--- src/rtl/output_drain_if.sv ---
// Stream bundle between the execute stage, the output drain and the pin-side consumer.
// The master view belongs to output_drain; the slave view belongs to whatever drives and consumes it.
interface output_drain_if;
  logic       out_valid;
  logic [2:0] reg_out;
  logic       halt_ex;
  logic [2:0] drain_data;
  logic       drain_valid;
  logic       drain_ready;

  modport master (
    input  out_valid, reg_out, halt_ex, drain_ready,
    output drain_data, drain_valid
  );

  modport slave (
    output out_valid, reg_out, halt_ex, drain_ready,
    input  drain_data, drain_valid
  );
endinterface

--- src/rtl/output_drain.sv ---
// Captures execute-stage output values into a small FIFO and presents them on a valid/ready
// port; raises a sticky done once the core has halted and every captured value has left.
module output_drain #(
  parameter int DEPTH = 8,
  parameter int CNT_W = 8
) (
  input  logic               clk,
  input  logic               rst_n,
  output_drain_if.master     stream,
  output logic               done,
  output logic               overflow,
  output logic [CNT_W-1:0]   delivered
);

  localparam int              AW       = (DEPTH > 1) ? $clog2(DEPTH) : 1;
  localparam logic [AW:0]     FULL_CNT = (AW + 1)'(DEPTH);

  typedef enum logic [1:0] {ST_RUN, ST_DRAIN, ST_DONE} state_t;

  state_t            state_reg, state_next;
  logic [2:0]        mem [DEPTH];
  logic [AW-1:0]     wr_ptr_reg, rd_ptr_reg;
  logic [AW:0]       count_reg, count_next;
  logic [CNT_W-1:0]  delivered_reg;
  logic              overflow_reg;
  logic              empty, push_req, push_ok, pop;

  assign empty    = (count_reg == '0);
  assign push_req = stream.out_valid && (state_reg != ST_DONE);
  assign pop      = !empty && stream.drain_ready;
  // A full FIFO still accepts a push when the head leaves in the same cycle.
  assign push_ok  = push_req && ((count_reg != FULL_CNT) || pop);

  always_comb begin
    count_next = count_reg;
    if (push_ok && !pop) begin
      count_next = count_reg + 1'b1;
    end else if (pop && !push_ok) begin
      count_next = count_reg - 1'b1;
    end
  end

  always_comb begin
    state_next = state_reg;
    done       = 1'b0;
    case (state_reg)
      ST_RUN: begin
        if (stream.halt_ex) state_next = ST_DRAIN;
      end
      ST_DRAIN: begin
        // A value still in flight keeps us draining for another cycle.
        if (empty && !push_req) state_next = ST_DONE;
      end
      ST_DONE: begin
        done = 1'b1;
      end
      default: state_next = ST_RUN;
    endcase
  end

  always_ff @(posedge clk or negedge rst_n) begin
    if (!rst_n) begin
      state_reg     <= ST_RUN;
      wr_ptr_reg    <= '0;
      rd_ptr_reg    <= '0;
      count_reg     <= '0;
      delivered_reg <= '0;
      overflow_reg  <= 1'b0;
    end else begin
      state_reg <= state_next;
      count_reg <= count_next;
      if (push_ok) wr_ptr_reg <= wr_ptr_reg + 1'b1;
      if (pop)     rd_ptr_reg <= rd_ptr_reg + 1'b1;
      if (pop && (delivered_reg != '1)) delivered_reg <= delivered_reg + 1'b1;
      if (push_req && !push_ok) overflow_reg <= 1'b1;
    end
  end

  always_ff @(posedge clk) begin
    if (push_ok) mem[wr_ptr_reg] <= stream.reg_out;
  end

  assign stream.drain_valid = !empty;
  assign stream.drain_data  = empty ? 3'b000 : mem[rd_ptr_reg];
  assign overflow           = overflow_reg;
  assign delivered          = delivered_reg;

endmodule

--- src/flat_wrapper.sv ---
// flat-port wrapper written by rule: the top's interface ports become plain ports
module output_drain_flat 
#(
  parameter int DEPTH = 8,
  parameter int CNT_W = 8
)
  (clk, rst_n, done, overflow, delivered, stream_out_valid, stream_reg_out, stream_halt_ex, stream_drain_ready, stream_drain_data, stream_drain_valid);
  output_drain_if stream_i ();
  input  logic clk;
  input  logic rst_n;
  output logic done;
  output logic overflow;
  output logic [CNT_W-1:0] delivered;
  input wire logic [$bits(stream_i.out_valid)-1:0] stream_out_valid;
  input wire logic [$bits(stream_i.reg_out)-1:0] stream_reg_out;
  input wire logic [$bits(stream_i.halt_ex)-1:0] stream_halt_ex;
  input wire logic [$bits(stream_i.drain_ready)-1:0] stream_drain_ready;
  output wire logic [$bits(stream_i.drain_data)-1:0] stream_drain_data;
  output wire logic [$bits(stream_i.drain_valid)-1:0] stream_drain_valid;
  assign stream_i.out_valid = stream_out_valid;
  assign stream_i.reg_out = stream_reg_out;
  assign stream_i.halt_ex = stream_halt_ex;
  assign stream_i.drain_ready = stream_drain_ready;
  assign stream_drain_data = stream_i.drain_data;
  assign stream_drain_valid = stream_i.drain_valid;
  output_drain #(.DEPTH(DEPTH), .CNT_W(CNT_W)) u_core (.clk(clk), .rst_n(rst_n), .stream(stream_i), .done(done), .overflow(overflow), .delivered(delivered));
endmodule
--- config.mk ---
export PLATFORM = asap7
export DESIGN_NAME = output_drain_flat
export DESIGN_NICKNAME = d
export VERILOG_FILES = /design/src/rtl/output_drain_if.sv /design/src/rtl/output_drain.sv /design/src/flat_wrapper.sv
export SDC_FILE = /design/constraint.sdc
export NUM_CORES = 1
export LEC_CHECK = 0
export ABC_AREA = 1
export BUFFER_PORTS_ARGS = -buffer_cell BUFx2_ASAP7_75t_R
export CAP_MARGIN = 5
export CORE_UTILIZATION = 55
export CORNER = BC
export CTS_BUF_LIST = BUFx4_ASAP7_75t_R BUFx8_ASAP7_75t_R
export CTS_CLUSTER_DIAMETER = 40
export CTS_CLUSTER_SIZE = 24
export DETAILED_ROUTE_END_ITERATION = 16
export PLACE_DENSITY = 0.79
export SYNTH_ARGS = -nofsm -noshare
export SYNTH_HDL_FRONTEND = slang
export SYNTH_SLANG_ARGS = --single-unit
--- constraint.sdc ---
# times in ps, capacitances in fF
create_clock -name clk -period 215 [get_ports clk]
set_clock_uncertainty 10 [all_clocks]
set_input_delay 21.5 -clock clk [delete_from_list [all_inputs] [get_ports clk]]
set_output_delay 21.5 -clock clk [all_outputs]
set_load 10 [all_outputs]
## Word-level counts from Yosys, hierarchy flattened

Memories as Yosys holds them, arrays and structs flattened.
Cells that the tools add are included.
Widths: inputs -> output; s select.

| storage, ports and cells | value |
|---|---|
| word-level logic and storage cells | 46 |
| input bits | 8 |
| RAM bits | 24 |
| register bits after elaboration | 21 |
| memories kept | 1 |
| output and inout port bits | 14 |

| operators by class | value |
|---|---|
| reduce and logical (&&, ||, !) cells | 17 |
| bitwise operators | 1 |
| $add $sub $neg | 5 |
| equal/unequal tests | 7 |
| mux-type cells | 9 |

Memory list:

| memory | depth | bits a word | read ports | clocked after memory_dff | wr ports | RTL line | source |
|---|---|---|---|---|---|---|---|
| u_core.mem | 8 | 3 | 1 | 0 | 1 | output_drain.sv:21 | `logic [2:0] mem [DEPTH];` |

Operator list:

| kind | count |
|---|---|
| $add 8x1->8 const B | 1 |
| $logic_and 1x1->1 | 8 |
| $mux 4 | 2 |
| $ne 8x8->1 const B | 1 |
| $add 3x1->3 const B | 2 |
| $pmux 2 s3 | 1 |
| $add 4x1->4 const B | 1 |
| $logic_not 1->1 | 4 |
| $logic_not 4->1 | 1 |
| $mux 2 | 2 |
| $ne 2x2->1 const B | 2 |
| $ne 4x4->1 const B | 1 |
| $sub 4x1->4 const B | 1 |
| $mux 1 | 3 |
| $mux 3 | 1 |
| $reduce_and 3->1 | 1 |
| $eq 2x1->1 const B | 1 |
| $eq 2x2->1 const B | 1 |
| $logic_not 2->1 | 1 |
| $ne 2x1->1 const B | 1 |
| $reduce_bool 2->1 | 1 |
| $logic_or 1x1->1 | 1 |
| $not 1->1 | 1 |

## Depth between registers and ports, before layout

Gate-level depths: netlist of run 1.

| logic depth | value |
|---|---|
| depth in word-level cells | 9 |
| gate-level depth with buffers | 9 |
| mapped depth without buffers | 9 |

## Least setup slack after synthesis of run 1

OpenSTA, ideal clock, no wires.

| timing | value |
|---|---|
| kind | flip-flop to flip-flop |
| start | register u_core.count_reg[0] |
| end | register u_core.count_reg[2] |
| buffers on the path | 0 |
| library setup time | 14.7 ps |
| required time | 190.3 ps |
| setup slack | -23.3 ps |
| arrival | 213.6 ps |
| period minus slack after synthesis | 238.3 ps |
| stages on the path, launching flop included | 9 |
| cells stage by stage | DFFASRHQNx1 -> AND3x4 -> AOI21x1 -> NAND2x2 -> INVx2 -> FAx1 -> NOR2x1 -> AO21x1 -> XOR2x2 |

| on the way | value |
|---|---|
| word-level cells in the longest chain between the ends | 8 |
| elaborated cells between the ends (all ways) | 15 |
| those cells by class | add/sub: 2; eq/ne: 1; mux: 2; reduce/logical: 10 |

RTL lines:

| item | RTL line | source |
|---|---|---|
| from (decl) | output_drain.sv:23 | `logic [AW:0] count_reg, count_next;` |
| from (signal assigned) | output_drain.sv:71 | `count_reg <= count_next;` |
| branches (longest 8 deep; another with $sub 4x1->4) | - |  |

Parallel ways; which one is timed is not known. The select of a mux whose other input is x is not followed.
A chain may end at the register's enable or synchronous reset.

## Final worst setup path of run 1

| timing | value |
|---|---|
| start | register u_core.rd_ptr_reg[0] |
| end | output port stream_drain_data[1] |

| on the way | value |
|---|---|
| word-level cells in the longest chain between the ends | 2 |

RTL lines:

| item | RTL line | source |
|---|---|---|
| from (decl) | output_drain.sv:22 | `logic [AW-1:0] wr_ptr_reg, rd_ptr_reg;` |
| from (signal assigned) | output_drain.sv:73 | `if (pop) rd_ptr_reg <= rd_ptr_reg + 1'b1;` |
| $mem_v2 8x3 | - |  |
| $mux 3 | output_drain.sv:84 | `assign stream.drain_data = empty ? 3'b000 : mem[rd_ptr_reg];` |
| to (decl) | flat_wrapper.sv:18 | `output wire logic [$bits(stream_i.drain_data)-1:0] stream_drain_data;` |

No other way between the ends.

==> metrics.md, run 1 <==
| Metric | Value |
|---|---|
| Run status | finished with violations |
| Failing checks | negative setup slack |
| Vias in the first global route | 2214 |
| Max-Cap Viols | 0 |
| Post-synthesis sequential element count | 45 |
| Area of the multi-input gates | 18.47 µm² |
| Minimum clock period after layout | 233.1 ps |
| Reg area | 14.96 µm² |
| Initial core utilization | 56.59% |
| Layout filler cell count | 362 |
| IR drop worst, VDD | 7363 µV |
| Switch share | 42.86% |
| Std-Cell Rows | 29 |
| Final hold slack | 3.229 ps |
| Total overflow reported by the global router | 0 |
| Die height | 10.02 µm |
| Non-filler instance count after layout | 382 |
| HPWL after DPL | 408.2 µm |
| Largest stage delay on the critical path | 51 ps |
| Final net count | 332 |
| PD cells | 30780 nW/µm² |
| Layout-stage area growth over the synthesis result | 19.68% |
| Timing-limited maximum frequency | 4290 MHz |
| Post-synth top area cell | DFFASRHQNx1_ASAP7_75t_R |
| Skew-Pair Late Insertion Delay | 43 ps |
| Routed WL | 545 µm |
| Largest family of logic cells by synthesized area | simple AND/OR/NAND/NOR gates |
| Synth cell types | 28 |
| Routed WL per cell | 1.427 µm |
| Number of I/O port buffers | 21 |
| Worst Setup End Kind | primary output |
| Startpoint type of the worst setup path | flip-flop |
| Relative max-transition margin | 75.28% |
| Fin. max-slew vios | 0 |
| Setup slack on the worst flop-to-flop path | 3 ps |
| Area of the core | 62.58 µm² |
| Final hold violation count | 0 |
| Cell area after synthesis | 35.42 µm² |
| Synth Flop Type | DFFHQNx1_ASAP7_75t_R |
| Largest net degree at the start of global routing | 22 |
| Proportion of power drawn by flip-flops and latches | 31.8% |
| Portion of total power attributed to the clock network | 13.5% |
| CTS tree | built |
| Drt via density | 5.927 |
| Number of detailed-routing iterations run before antenna repair | 3 |
| Post-synthesis share of cell area spent on full adders, half adders and majority gates | 0.5764% |
| Vias after detailed routing | 2264 |
| Floorplan die width | 10.02 µm |
| Slew at the pin closest to its max-slew limit | 79.11 ps |
| Area contributors post-synth | DFFASRHQNx1_ASAP7_75t_R, DFFHQNx1_ASAP7_75t_R, NAND2x1_ASAP7_75t_R |
| Portion of synthesized cell area occupied by the leading cell type | 22.48% |
| Internal power | 745.4 µW |
| Ordered list of cells on the worst path | BUFx3, NOR2x2, AO221x1, INVx1, AO21x1, NOR2x1, BUFx6f |
| Number of routed nets with antenna violations | 0 |
| Gr usage total | 7.366% |
| First DRT Iteration DRCs | 82 |
| Post-synthesis xor/xnor area fraction | 6.464% |
| Most common cell in the synthesized netlist | NAND2x1_ASAP7_75t_R |
| Top cells by instance count after synthesis | NAND2x1_ASAP7_75t_R, INVx1_ASAP7_75t_R, AO21x1_ASAP7_75t_R |
| Die ar. | 100.5 µm² |
| Gate count after technology mapping | 254 |
| Share of layout cells above drive strength 1 | 27.47% |
| Leak pwr | 0.02443 µW |
| Post-Place Cells | 358 |
| Unrepaired setup endpoints after global routing | true |
| Max FFs per register | 24 |
| Class of the worst hold path | input port to flip-flop |
| Slowest CP cell | DFFASRHQNx1_ASAP7_75t_R |
| Highest net fanout along the worst path | 7 |
| Required time worst endpoint | 184 ps |
| Clock-pin slew on the worst setup and hold paths | 21 ps |
| Largest delay share family, worst path | flip-flops |
| Net switching component of the power | 559.1 µW |
| Part of the power in combinational logic | 54.7% |
| Antenna Diode Count | 0 |
| Worst Setup Path Type | flip-flop to primary output |
| Yosys warning total | 1 |
| Weighted congestion at the end of routability-driven global placement | 0.5647 |
| I/O pin total | 22 |
| Clock tree sinks | 45 |
| CTS Root Cell | BUFx4_ASAP7_75t_R |
| Num CTS Buffers | 5 |
| Share of flip-flops with an asynchronous set or reset after synthesis | 46.67% |
| Setup WS post-layout | -18.10 ps |
| Clock Path Buffers | 2 |
| Share of the clock period used by the worst path after layout | 108.4% |
| Average footprint of a synthesized cell | 0.1394 µm² |
| Worst endpoint data arrival time | 202 ps |
| Sequential element share of the synthesized area | 42.24% |
| First-pass GRT wire length | 950 µm |
| Area fraction in compound gates after synthesis | 21.00% |
| # setup viols final | 3 |
| H-tree levels | 2 |
| Simple-Gate Fraction of Synth Area | 23.80% |
| Residual DRC | 0 |
| Crit path buf inv count | 3 |
-- cell families after synthesis --
family	Yosys count
fa+ha+maj	1
simple gates	83
buf+inv	41
flops	45
xor+xnor	14
compound gates	69
other cells	1
-- timing repair --
item	in CTS	in global routing
gates resized for setup	9	1
setup buffers	7	3
hold buffers	6	0
pin swaps	4	3
endpoints found under the setup margin	4	5
hold endpoints to repair	23	0
-- per-layer routing --
layer,vias to the layer above,routed length (µm),track usage [%]
M1,920,-,-
M2,1241,226,17.09
M7,-,0,0
M3,86,266,14.55
M4,17,38,2.245
M5,0,13,2.043
M6,0,0,0
-- cell usage in the layout, fill, tap and decap left out, drive strengths merged --
cell,n
DFFHQN,24
NOR3,2
OAI21,26
OA21,2
AO21,31
AO221,2
OR3,1
BUF,51
NOR2,16
INV,40
AOI221,3
AND4,2
AOI21,5
TIEHI,21
FA,1
NAND2,51
DFFASRHQN,21
NAND3,4
AND3,1
XOR2,14
AND2,6
-- worst reg2reg max path, stage delays in order, from the launching register on --
cell	delay [ps]
DFFASRHQNx1_ASAP7_75t_R	54
AND3x4_ASAP7_75t_R	25
AOI21x1_ASAP7_75t_R	12
NAND2x2_ASAP7_75t_R	15
INVx3_ASAP7_75t_R	10
FAx1_ASAP7_75t_R	22
NOR2x1_ASAP7_75t_R	11
AO21x1_ASAP7_75t_R	18
XOR2x2_ASAP7_75t_R	23
-- final cells by class --
cell class              count  area share [%]
well taps                  58           3.990
inverters                  38           4.162
flip-flops and latches     45           35.29
multi-input cells         167           43.58
clock inverters             2          0.3440
clock buffers               6           1.445
repair buffers             45           9.013
tie cells                  21           2.167
-- stage by stage --
step           setup slack [ps]  power, µW  util (%)  instance area, µm²  setup TNS, ps
6_report                 -18.10       1305     67.73               42.38         -50.73
5_1_grt                  -24.11       1346     67.73               42.38         -73.82
3_3_place_gp              4.925       1053     63.86               39.96              0
4_1_cts                  -18.94       1302     67.29               42.11         -51.63
2_1_floorplan            -19.02      948.7         -               36.29         -29.75
3_5_place_dp              1.325       1058     63.86               39.96              0
-- power by group through the flow --
stage	clock (µW)	sequential [µW]	combinational (µW)
floorplan	0	429	519
global placement	0	430	622
detailed placement	0	432	627
CTS	180	416	705
global route	189	420	737
finish	177	415	713
-- worst paths after layout --
kind / cells past startpoint / startpoint / to
setup / recovery: 7 / u_core.rd_ptr_reg[0] / stream_drain_data[1]
hold / removal: 3 / stream_reg_out[2] / u_core.mem[6][2]
setup reg to reg: 8 / u_core.count_reg[0] / u_core.count_reg[2]
hold reg to reg: 2 / u_core.mem[0][2] / u_core.mem[0][2]
max in group asynchronous: 4 / rst_n / u_core.count_reg[0]
min in group asynchronous: 4 / rst_n / u_core.delivered[6]
(Power assumes the default switching activity.)
==> run 2: changes to the inputs <==
==> constraint.sdc (replaced) <==
# times in ps, capacitances in fF
create_clock -name clk -period 190 [get_ports clk]
set_clock_uncertainty 10 [all_clocks]
set_input_delay 19 -clock clk [delete_from_list [all_inputs] [get_ports clk]]
set_output_delay 19 -clock clk [all_outputs]
set_load 10 [all_outputs]
==> metrics.md, run 2 (synthesis gave the netlist of run 1 again) <==
| Metric | Value |
|---|---|
| Final net count | 361 (+8.7%) |
| Most frequent cells in the layout | NAND2x1_ASAP7_75t_R, BUFx3_ASAP7_75t_R, AO21x1_ASAP7_75t_R, INVx1_ASAP7_75t_R, OAI21x1_ASAP7_75t_R |
| Antenna Diode Count | 0 (unchanged) |
| Die height | 10.02 µm (unchanged) |
| Largest net degree at the start of global routing | 22 (unchanged) |
| Worst Setup Path Type | flip-flop to primary output |
| GR Util M2 | 16.30% (-0.78 points) |
| Setup WS post-layout | -50.31 ps (-32.21 ps) |
| CTS Root Cell | BUFx4_ASAP7_75t_R |
| Layout filler cell count | 311 (-14%) |
| Number of routed nets with antenna violations | 0 (unchanged) |
| Worst endpoint data arrival time | 211 ps (+10 ps) |
| Gr usage total | 7.795% (+0.43 points) |
| Required time worst endpoint | 161 ps (-22 ps) |
| Slew at the pin closest to its max-slew limit | 79.37 ps (+0.2575 ps) |
| Max-Cap Viols | 0 (unchanged) |
| Routed WL per cell | 1.511 µm (+5.9%) |
| Pre-CTS WS | -14.74 ps (-16.07 ps) |
| Non-filler instance count after layout | 411 (+7.6%) |
| H-tree levels | 2 (unchanged) |
| Cell area reported after detailed placement | 41.83 µm² (+4.7%) |
| Vias after detailed routing | 2482 (+9.6%) |
| Clock-pin slew on the worst setup and hold paths | 20 ps (about the same) |
| Global-route track usage on M3 | 17.19% (+2.6 points) |
| First DRT Iteration DRCs | 51 (-38%) |
| Post-Place Cells | 377 (+5.3%) |
| Drt via density | 6.039 (+1.9%) |
| Weighted congestion at the end of routability-driven global placement | 0.5416 (-4.1%) |
| Max FFs per register | 24 (unchanged) |
| Die ar. | 100.5 µm² (unchanged) |
| Worst Setup End Kind | primary output |
| Global route hottest layer | M3 |
| Final hold violation count | 0 (unchanged) |
| Fin. max-slew vios | 0 (unchanged) |
| Setup slack on the worst flop-to-flop path | -27 ps (-30 ps) |
| Number of detailed-routing iterations run before antenna repair | 2 (-1) |
| Final hold slack | 0.6542 ps (-2.575 ps) |
| Number of I/O port buffers | 21 (unchanged) |
| Area of the multi-input gates | 19.23 µm² (+4.1%) |
| Run status | finished with violations |
| Vias in the first global route | 2303 (+4.0%) |
| Unrepaired setup endpoints after global routing | true |
| Setup TNS | -461.7 ps (-410.9 ps) |
| Failing checks | negative setup slack |
| IR drop worst, VDD | 7510 µV (+2.0%) |
| I/O pin total | 22 (unchanged) |
| Share of layout cells above drive strength 1 | 36.54% (+9.1 points) |
| Reg area | 14.96 µm² (unchanged) |
| Std-Cell Rows | 29 (unchanged) |
| Class of the worst hold path | input port to flip-flop |
| Routed WL | 621 µm (+14%) |
| Clock tree sinks | 45 (unchanged) |
| HPWL after DPL | 444.9 µm (+9.0%) |
| Highest net fanout along the worst path | 6 (-1) |
| # setup viols final | 35 (+32) |
| Leak pwr | 0.02877 µW (+18%) |
| Num CTS Buffers | 5 (unchanged) |
| PD cells | 34610 nW/µm² (+12%) |
| M4 GRT Util | 2.082% (-0.16 points) |
| First-pass GRT wire length | 996 µm (+4.8%) |
| Area of the core | 62.58 µm² (unchanged) |
| Initial core utilization | 56.59% (unchanged) |
| Startpoint type of the worst setup path | flip-flop |
| CTS tree | built |
| Minimum clock period after layout | 240.3 ps |
| Clock Path Buffers | 2 (unchanged) |
| Relative max-transition margin | 75.20% (-0.081 points) |
| Design area | 46.03 µm² (+8.6%) |
| Most common cell after layout, fill and taps aside | NAND2x1_ASAP7_75t_R |
| Layout-stage area growth over the synthesis result | 29.97% |
| Timing-limited maximum frequency | 4161 MHz |
| Residual DRC | 0 (unchanged) |
| Skew-Pair Late Insertion Delay | 43 ps (about the same) |
| Floorplan die width | 10.02 µm (unchanged) |
| Total overflow reported by the global router | 0 (unchanged) |
| Share of the clock period used by the worst path after layout | 126.5% |
==> run 2: report_power, final <==
part	switching (µW)	leakage, µW	internal (µW)	total (µW)
combinational	497	0.0224	423	919
clock	112	0.000565	89.8	202
sequential	63.0	0.00584	408	471
total	672	0.0288	921	1590
==> run 2: stage by stage <==
| step | utilization (%) | power, µW |
|---|---|---|
| final | 73.56 | 1593 |
| after global placement | 66.85 | 1288 |
| after CTS | 71.09 | 1559 |
| after global routing | 73.56 | 1636 |
| after floorplan | - | 1093 |
| after detailed placement | 66.85 | 1295 |
==> run 2: layout make-up <==
class	count	area share (%)
Multi-Input combinational cell	169	41.78
Tie cell	21	1.996
Clock inverter	1	0.1267
Tap cell	58	3.674
Sequential cell	45	32.50
Clock buffer	7	1.552
Timing Repair Buffer	72	14.41
Inverter	38	3.959
==> run 2: critical path, cell delays in order (launching register included) <==
cell	delay, ps
DFFASRHQNx1_ASAP7_75t_R	60
INVx2_ASAP7_75t_R	16
NOR2x2_ASAP7_75t_R	15
AO221x1_ASAP7_75t_R	24
INVx1_ASAP7_75t_R	6
AO21x1_ASAP7_75t_R	17
NOR2x2_ASAP7_75t_R	9
BUFx6f_ASAP7_75t_R	17
==> run 2: worst paths after layout <==
path | depth (start not counted) | from | endpoint
max | 7 | u_core.rd_ptr_reg[0] | stream_drain_data[0]
min | 4 | stream_halt_ex | u_core.state_reg[0]
max reg2reg | 9 | u_core.count_reg[2] | u_core.count_reg[2]
min reg2reg | 2 | u_core.mem[1][2] | u_core.mem[1][2]
max in group asynchronous | 4 | rst_n | u_core.delivered[3]
min in group asynchronous | 4 | rst_n | u_core.wr_ptr_reg[1]
==> run 2: layer usage <==
metal | up-vias | wire [µm]
M1 | 979 | -
M5 | 0 | 14
M4 | 18 | 46
M7 | - | 0
M2 | 1348 | 213
M3 | 137 | 347
M6 | 0 | 0
==> run 2: what timing repair did <==
action | in CTS | in global routing
gates cloned | 2 | 0
setup buffers | 6 | 12
endpoints found under the setup margin | 37 | 42
hold endpoints to repair | 23 | 0
hold buffers | 6 | 0
pin swaps | 27 | 17
resized for setup | 20 | 8
==> run 3: changes to the inputs <==
--- a/config.mk
+++ b/config.mk
@@ -14,7 +14,7 @@
 export CTS_CLUSTER_DIAMETER = 40
 export CTS_CLUSTER_SIZE = 24
 export DETAILED_ROUTE_END_ITERATION = 16
-export PLACE_DENSITY = 0.79
+export PLACE_DENSITY_LB_ADDON = 0.05
 export SYNTH_ARGS = -nofsm -noshare
 export SYNTH_HDL_FRONTEND = slang
 export SYNTH_SLANG_ARGS = --single-unit
==> metrics.md, run 3 (synthesis gave the netlist of run 1 again) <==
| Metric | Value |
|---|---|
| Cell area reported after detailed placement | 41.95 µm² (+0.28%) |
| Minimum clock period after layout | 233.2 ps (-7.124 ps) |
| Failing checks | negative setup slack |
| Required time worst endpoint | 161 ps (about the same) |
| Ordered list of cells on the worst path | BUFx3, NOR2x2, AO221x1, INVx1, AO21x1, NOR2x2, BUFx6f |
| Startpoint type of the worst setup path | flip-flop |
| Amount of wire on M4 after detailed routing | 40 µm (-13%) |
| Relative max-transition margin | 75.04% (-0.16 points) |
| Final core utilization | 72.37% (-1.2 points) |
| Most frequent cells in the layout | NAND2x1_ASAP7_75t_R, BUFx3_ASAP7_75t_R, AO21x1_ASAP7_75t_R, INVx1_ASAP7_75t_R, OAI21x1_ASAP7_75t_R |
| First DRT Iteration DRCs | 74 (+45%) |
| Non-filler instance count after layout | 404 (-1.7%) |
| Share of layout cells above drive strength 1 | 35.84% (-0.71 points) |
| Area of the core | 62.58 µm² (unchanged) |
| Number of routed nets with antenna violations | 0 (unchanged) |
| Weighted congestion at the end of routability-driven global placement | 0.5527 (+2.0%) |
| Final net count | 355 (-1.7%) |
| M2 layer wirelength in the final routing | 230 µm (+8.0%) |
| Design area | 45.29 µm² (-1.6%) |
| Share of the clock period used by the worst path after layout | 122.7% (-3.7 points) |
| Vias in the first global route | 2350 (+2.0%) |
| Run status | finished with violations |
| Worst Setup End Kind | primary output |
| Clock tree sinks | 45 (unchanged) |
| Routed WL | 601 µm (-3.2%) |
| Largest stage delay on the critical path | 54 ps (-6 ps) |
| Die height | 10.02 µm (unchanged) |
| Final hold violation count | 0 (unchanged) |
| Portion of total power attributed to the clock network | 12.2% (-0.5 points) |
| Post-Place Cells | 377 (unchanged) |
| Part of the power in combinational logic | 58.6% (+0.9 points) |
| Final hold slack | 1.571 ps (+0.9171 ps) |
| Number of detailed-routing iterations run before antenna repair | 3 (+1) |
| Clock-pin slew on the worst setup and hold paths | 20 ps (about the same) |
| Worst Setup Path Type | flip-flop to primary output |
| Num CTS Buffers | 5 (unchanged) |
| Fin. max-slew vios | 0 (unchanged) |
| Skew-Pair Late Insertion Delay | 43 ps (about the same) |
| Initial core utilization | 56.59% (unchanged) |
| Drt via density | 5.864 (-2.9%) |
| Highest net fanout along the worst path | 5 (-1) |
| Proportion of power drawn by flip-flops and latches | 29.2% (-0.4 points) |
| CTS tree | built |
| PD cells | 34850 nW/µm² (+0.70%) |
| HPWL after DPL | 442.7 µm (-0.49%) |
| Clock Path Buffers | 2 (unchanged) |
| CTS Root Cell | BUFx4_ASAP7_75t_R |
| Timing-limited maximum frequency | 4288 MHz (+3.1%) |
| Largest net degree at the start of global routing | 22 (unchanged) |
| Die ar. | 100.5 µm² (unchanged) |
| Slowest CP cell | DFFASRHQNx1_ASAP7_75t_R |
| Class of the worst hold path | input port to flip-flop |
| Vias after detailed routing | 2369 (-4.6%) |
| Floorplan die width | 10.02 µm (unchanged) |
| Max FFs per register | 24 (unchanged) |
| Internal power | 906.9 µW (-1.5%) |
| Antenna Diode Count | 0 (unchanged) |
| Layout-stage area growth over the synthesis result | 27.87% |
| First-pass GRT wire length | 1020 µm (+2.4%) |
| I/O pin total | 22 (unchanged) |
| Routed WL per cell | 1.488 µm (-1.5%) |
| Std-Cell Rows | 29 (unchanged) |
| Net switching component of the power | 671.2 µW (-0.16%) |
| Total overflow reported by the global router | 0 (unchanged) |
| Worst endpoint data arrival time | 204 ps (-7 ps) |
| Gr usage total | 7.950% (+0.15 points) |
| Number of I/O port buffers | 21 (unchanged) |
| Max-Cap Viols | 0 (unchanged) |
| M3 wire length | 313 µm (-9.8%) |
| Switch share | 42.53% (+0.33 points) |
| Slew at the pin closest to its max-slew limit | 79.88 ps (+0.5156 ps) |
| # setup viols final | 41 (+17%) |
| Unrepaired setup endpoints after global routing | true |
| Highest Signal Layer | M5 |
| H-tree levels | 2 (unchanged) |
| IR drop worst, VDD | 8059 µV (+7.3%) |
| Most Frequent Cell on Critical Path | NOR2x2_ASAP7_75t_R |
| Setup WS post-layout | -43.19 ps (+7.124 ps) |
| Setup TNS | -462.9 ps (-1.214 ps) |
| Leak pwr | 0.02792 µW (-3.0%) |
| Residual DRC | 0 (unchanged) |
==> run 3: power by group through the flow <==
stage / clock [µW] / sequential [µW] / combinational (µW)
after floorplan: 0 / 488 / 605
final: 193 / 460 / 925
after global placement: 0 / 481 / 815
after CTS: 196 / 461 / 903
after global routing: 206 / 464 / 956
after detailed placement: 0 / 483 / 815
==> run 3: final cells by class <==
type / count / area (µm²)
clock buffer: 6 / 0.6124
clock inverter: 1 / 0.07290
fill: 338 / 17.29
inverter: 38 / 1.823
multi-input combinational: 169 / 19.35
sequential: 45 / 14.96
tap: 58 / 1.691
tie: 21 / 0.9185
timing repair buffer: 66 / 5.861
==> run 3: what timing repair did <==
item	4_1_cts	5_1_grt
setup buffers	9	3
gates resized for setup	19	7
hold buffers	6	0
gates cloned	2	0
hold endpoints to repair	23	0
endpoints found under the setup margin	41	40
pin swaps	25	15
==> run 3: routing by layer <==
layer  global-route usage, %  up-vias
M1                         -      966
M2                     17.09     1297
M3                     17.16       89
M4                     2.163       17
M5                     2.043        0
M6                         0        0
M7                         0        -
==> run 3: path summary, 6_finish.rpt <==
check / from / slack [ps] / endpoint / cells after the start
max in group asynchronous: rst_n / 146 / u_core.delivered[6] / 4
min: stream_reg_out[0] / 2 / u_core.mem[2][0] / 3
min reg2reg: u_core.mem[2][0] / 33 / u_core.mem[2][0] / 3
max reg2reg: u_core.count_reg[1] / -25 / u_core.count_reg[2] / 9
max: u_core.rd_ptr_reg[1] / -43 / stream_drain_data[0] / 7
min in group asynchronous: rst_n / 9 / u_core.delivered[3] / 4
==> run 3: worst max-delay path: cells and delay by family (launching register included) <==
| family | cells | cell delay (ps) |
|---|---|---|
| AO/OA/AOI/OAI | 2 | 41 |
| buffers and inverters | 3 | 43 |
| flip-flops | 1 | 54 |
| AND/OR/NAND/NOR | 2 | 21 |
==> run 3: stage by stage <==
stage / setup slack, ps / power (µW)
after floorplan: -43.47 / 1093
after global placement: -13.36 / 1296
after detailed placement: -17.33 / 1298
after CTS: -43.11 / 1560
after global routing: -49.19 / 1625
final: -43.19 / 1578
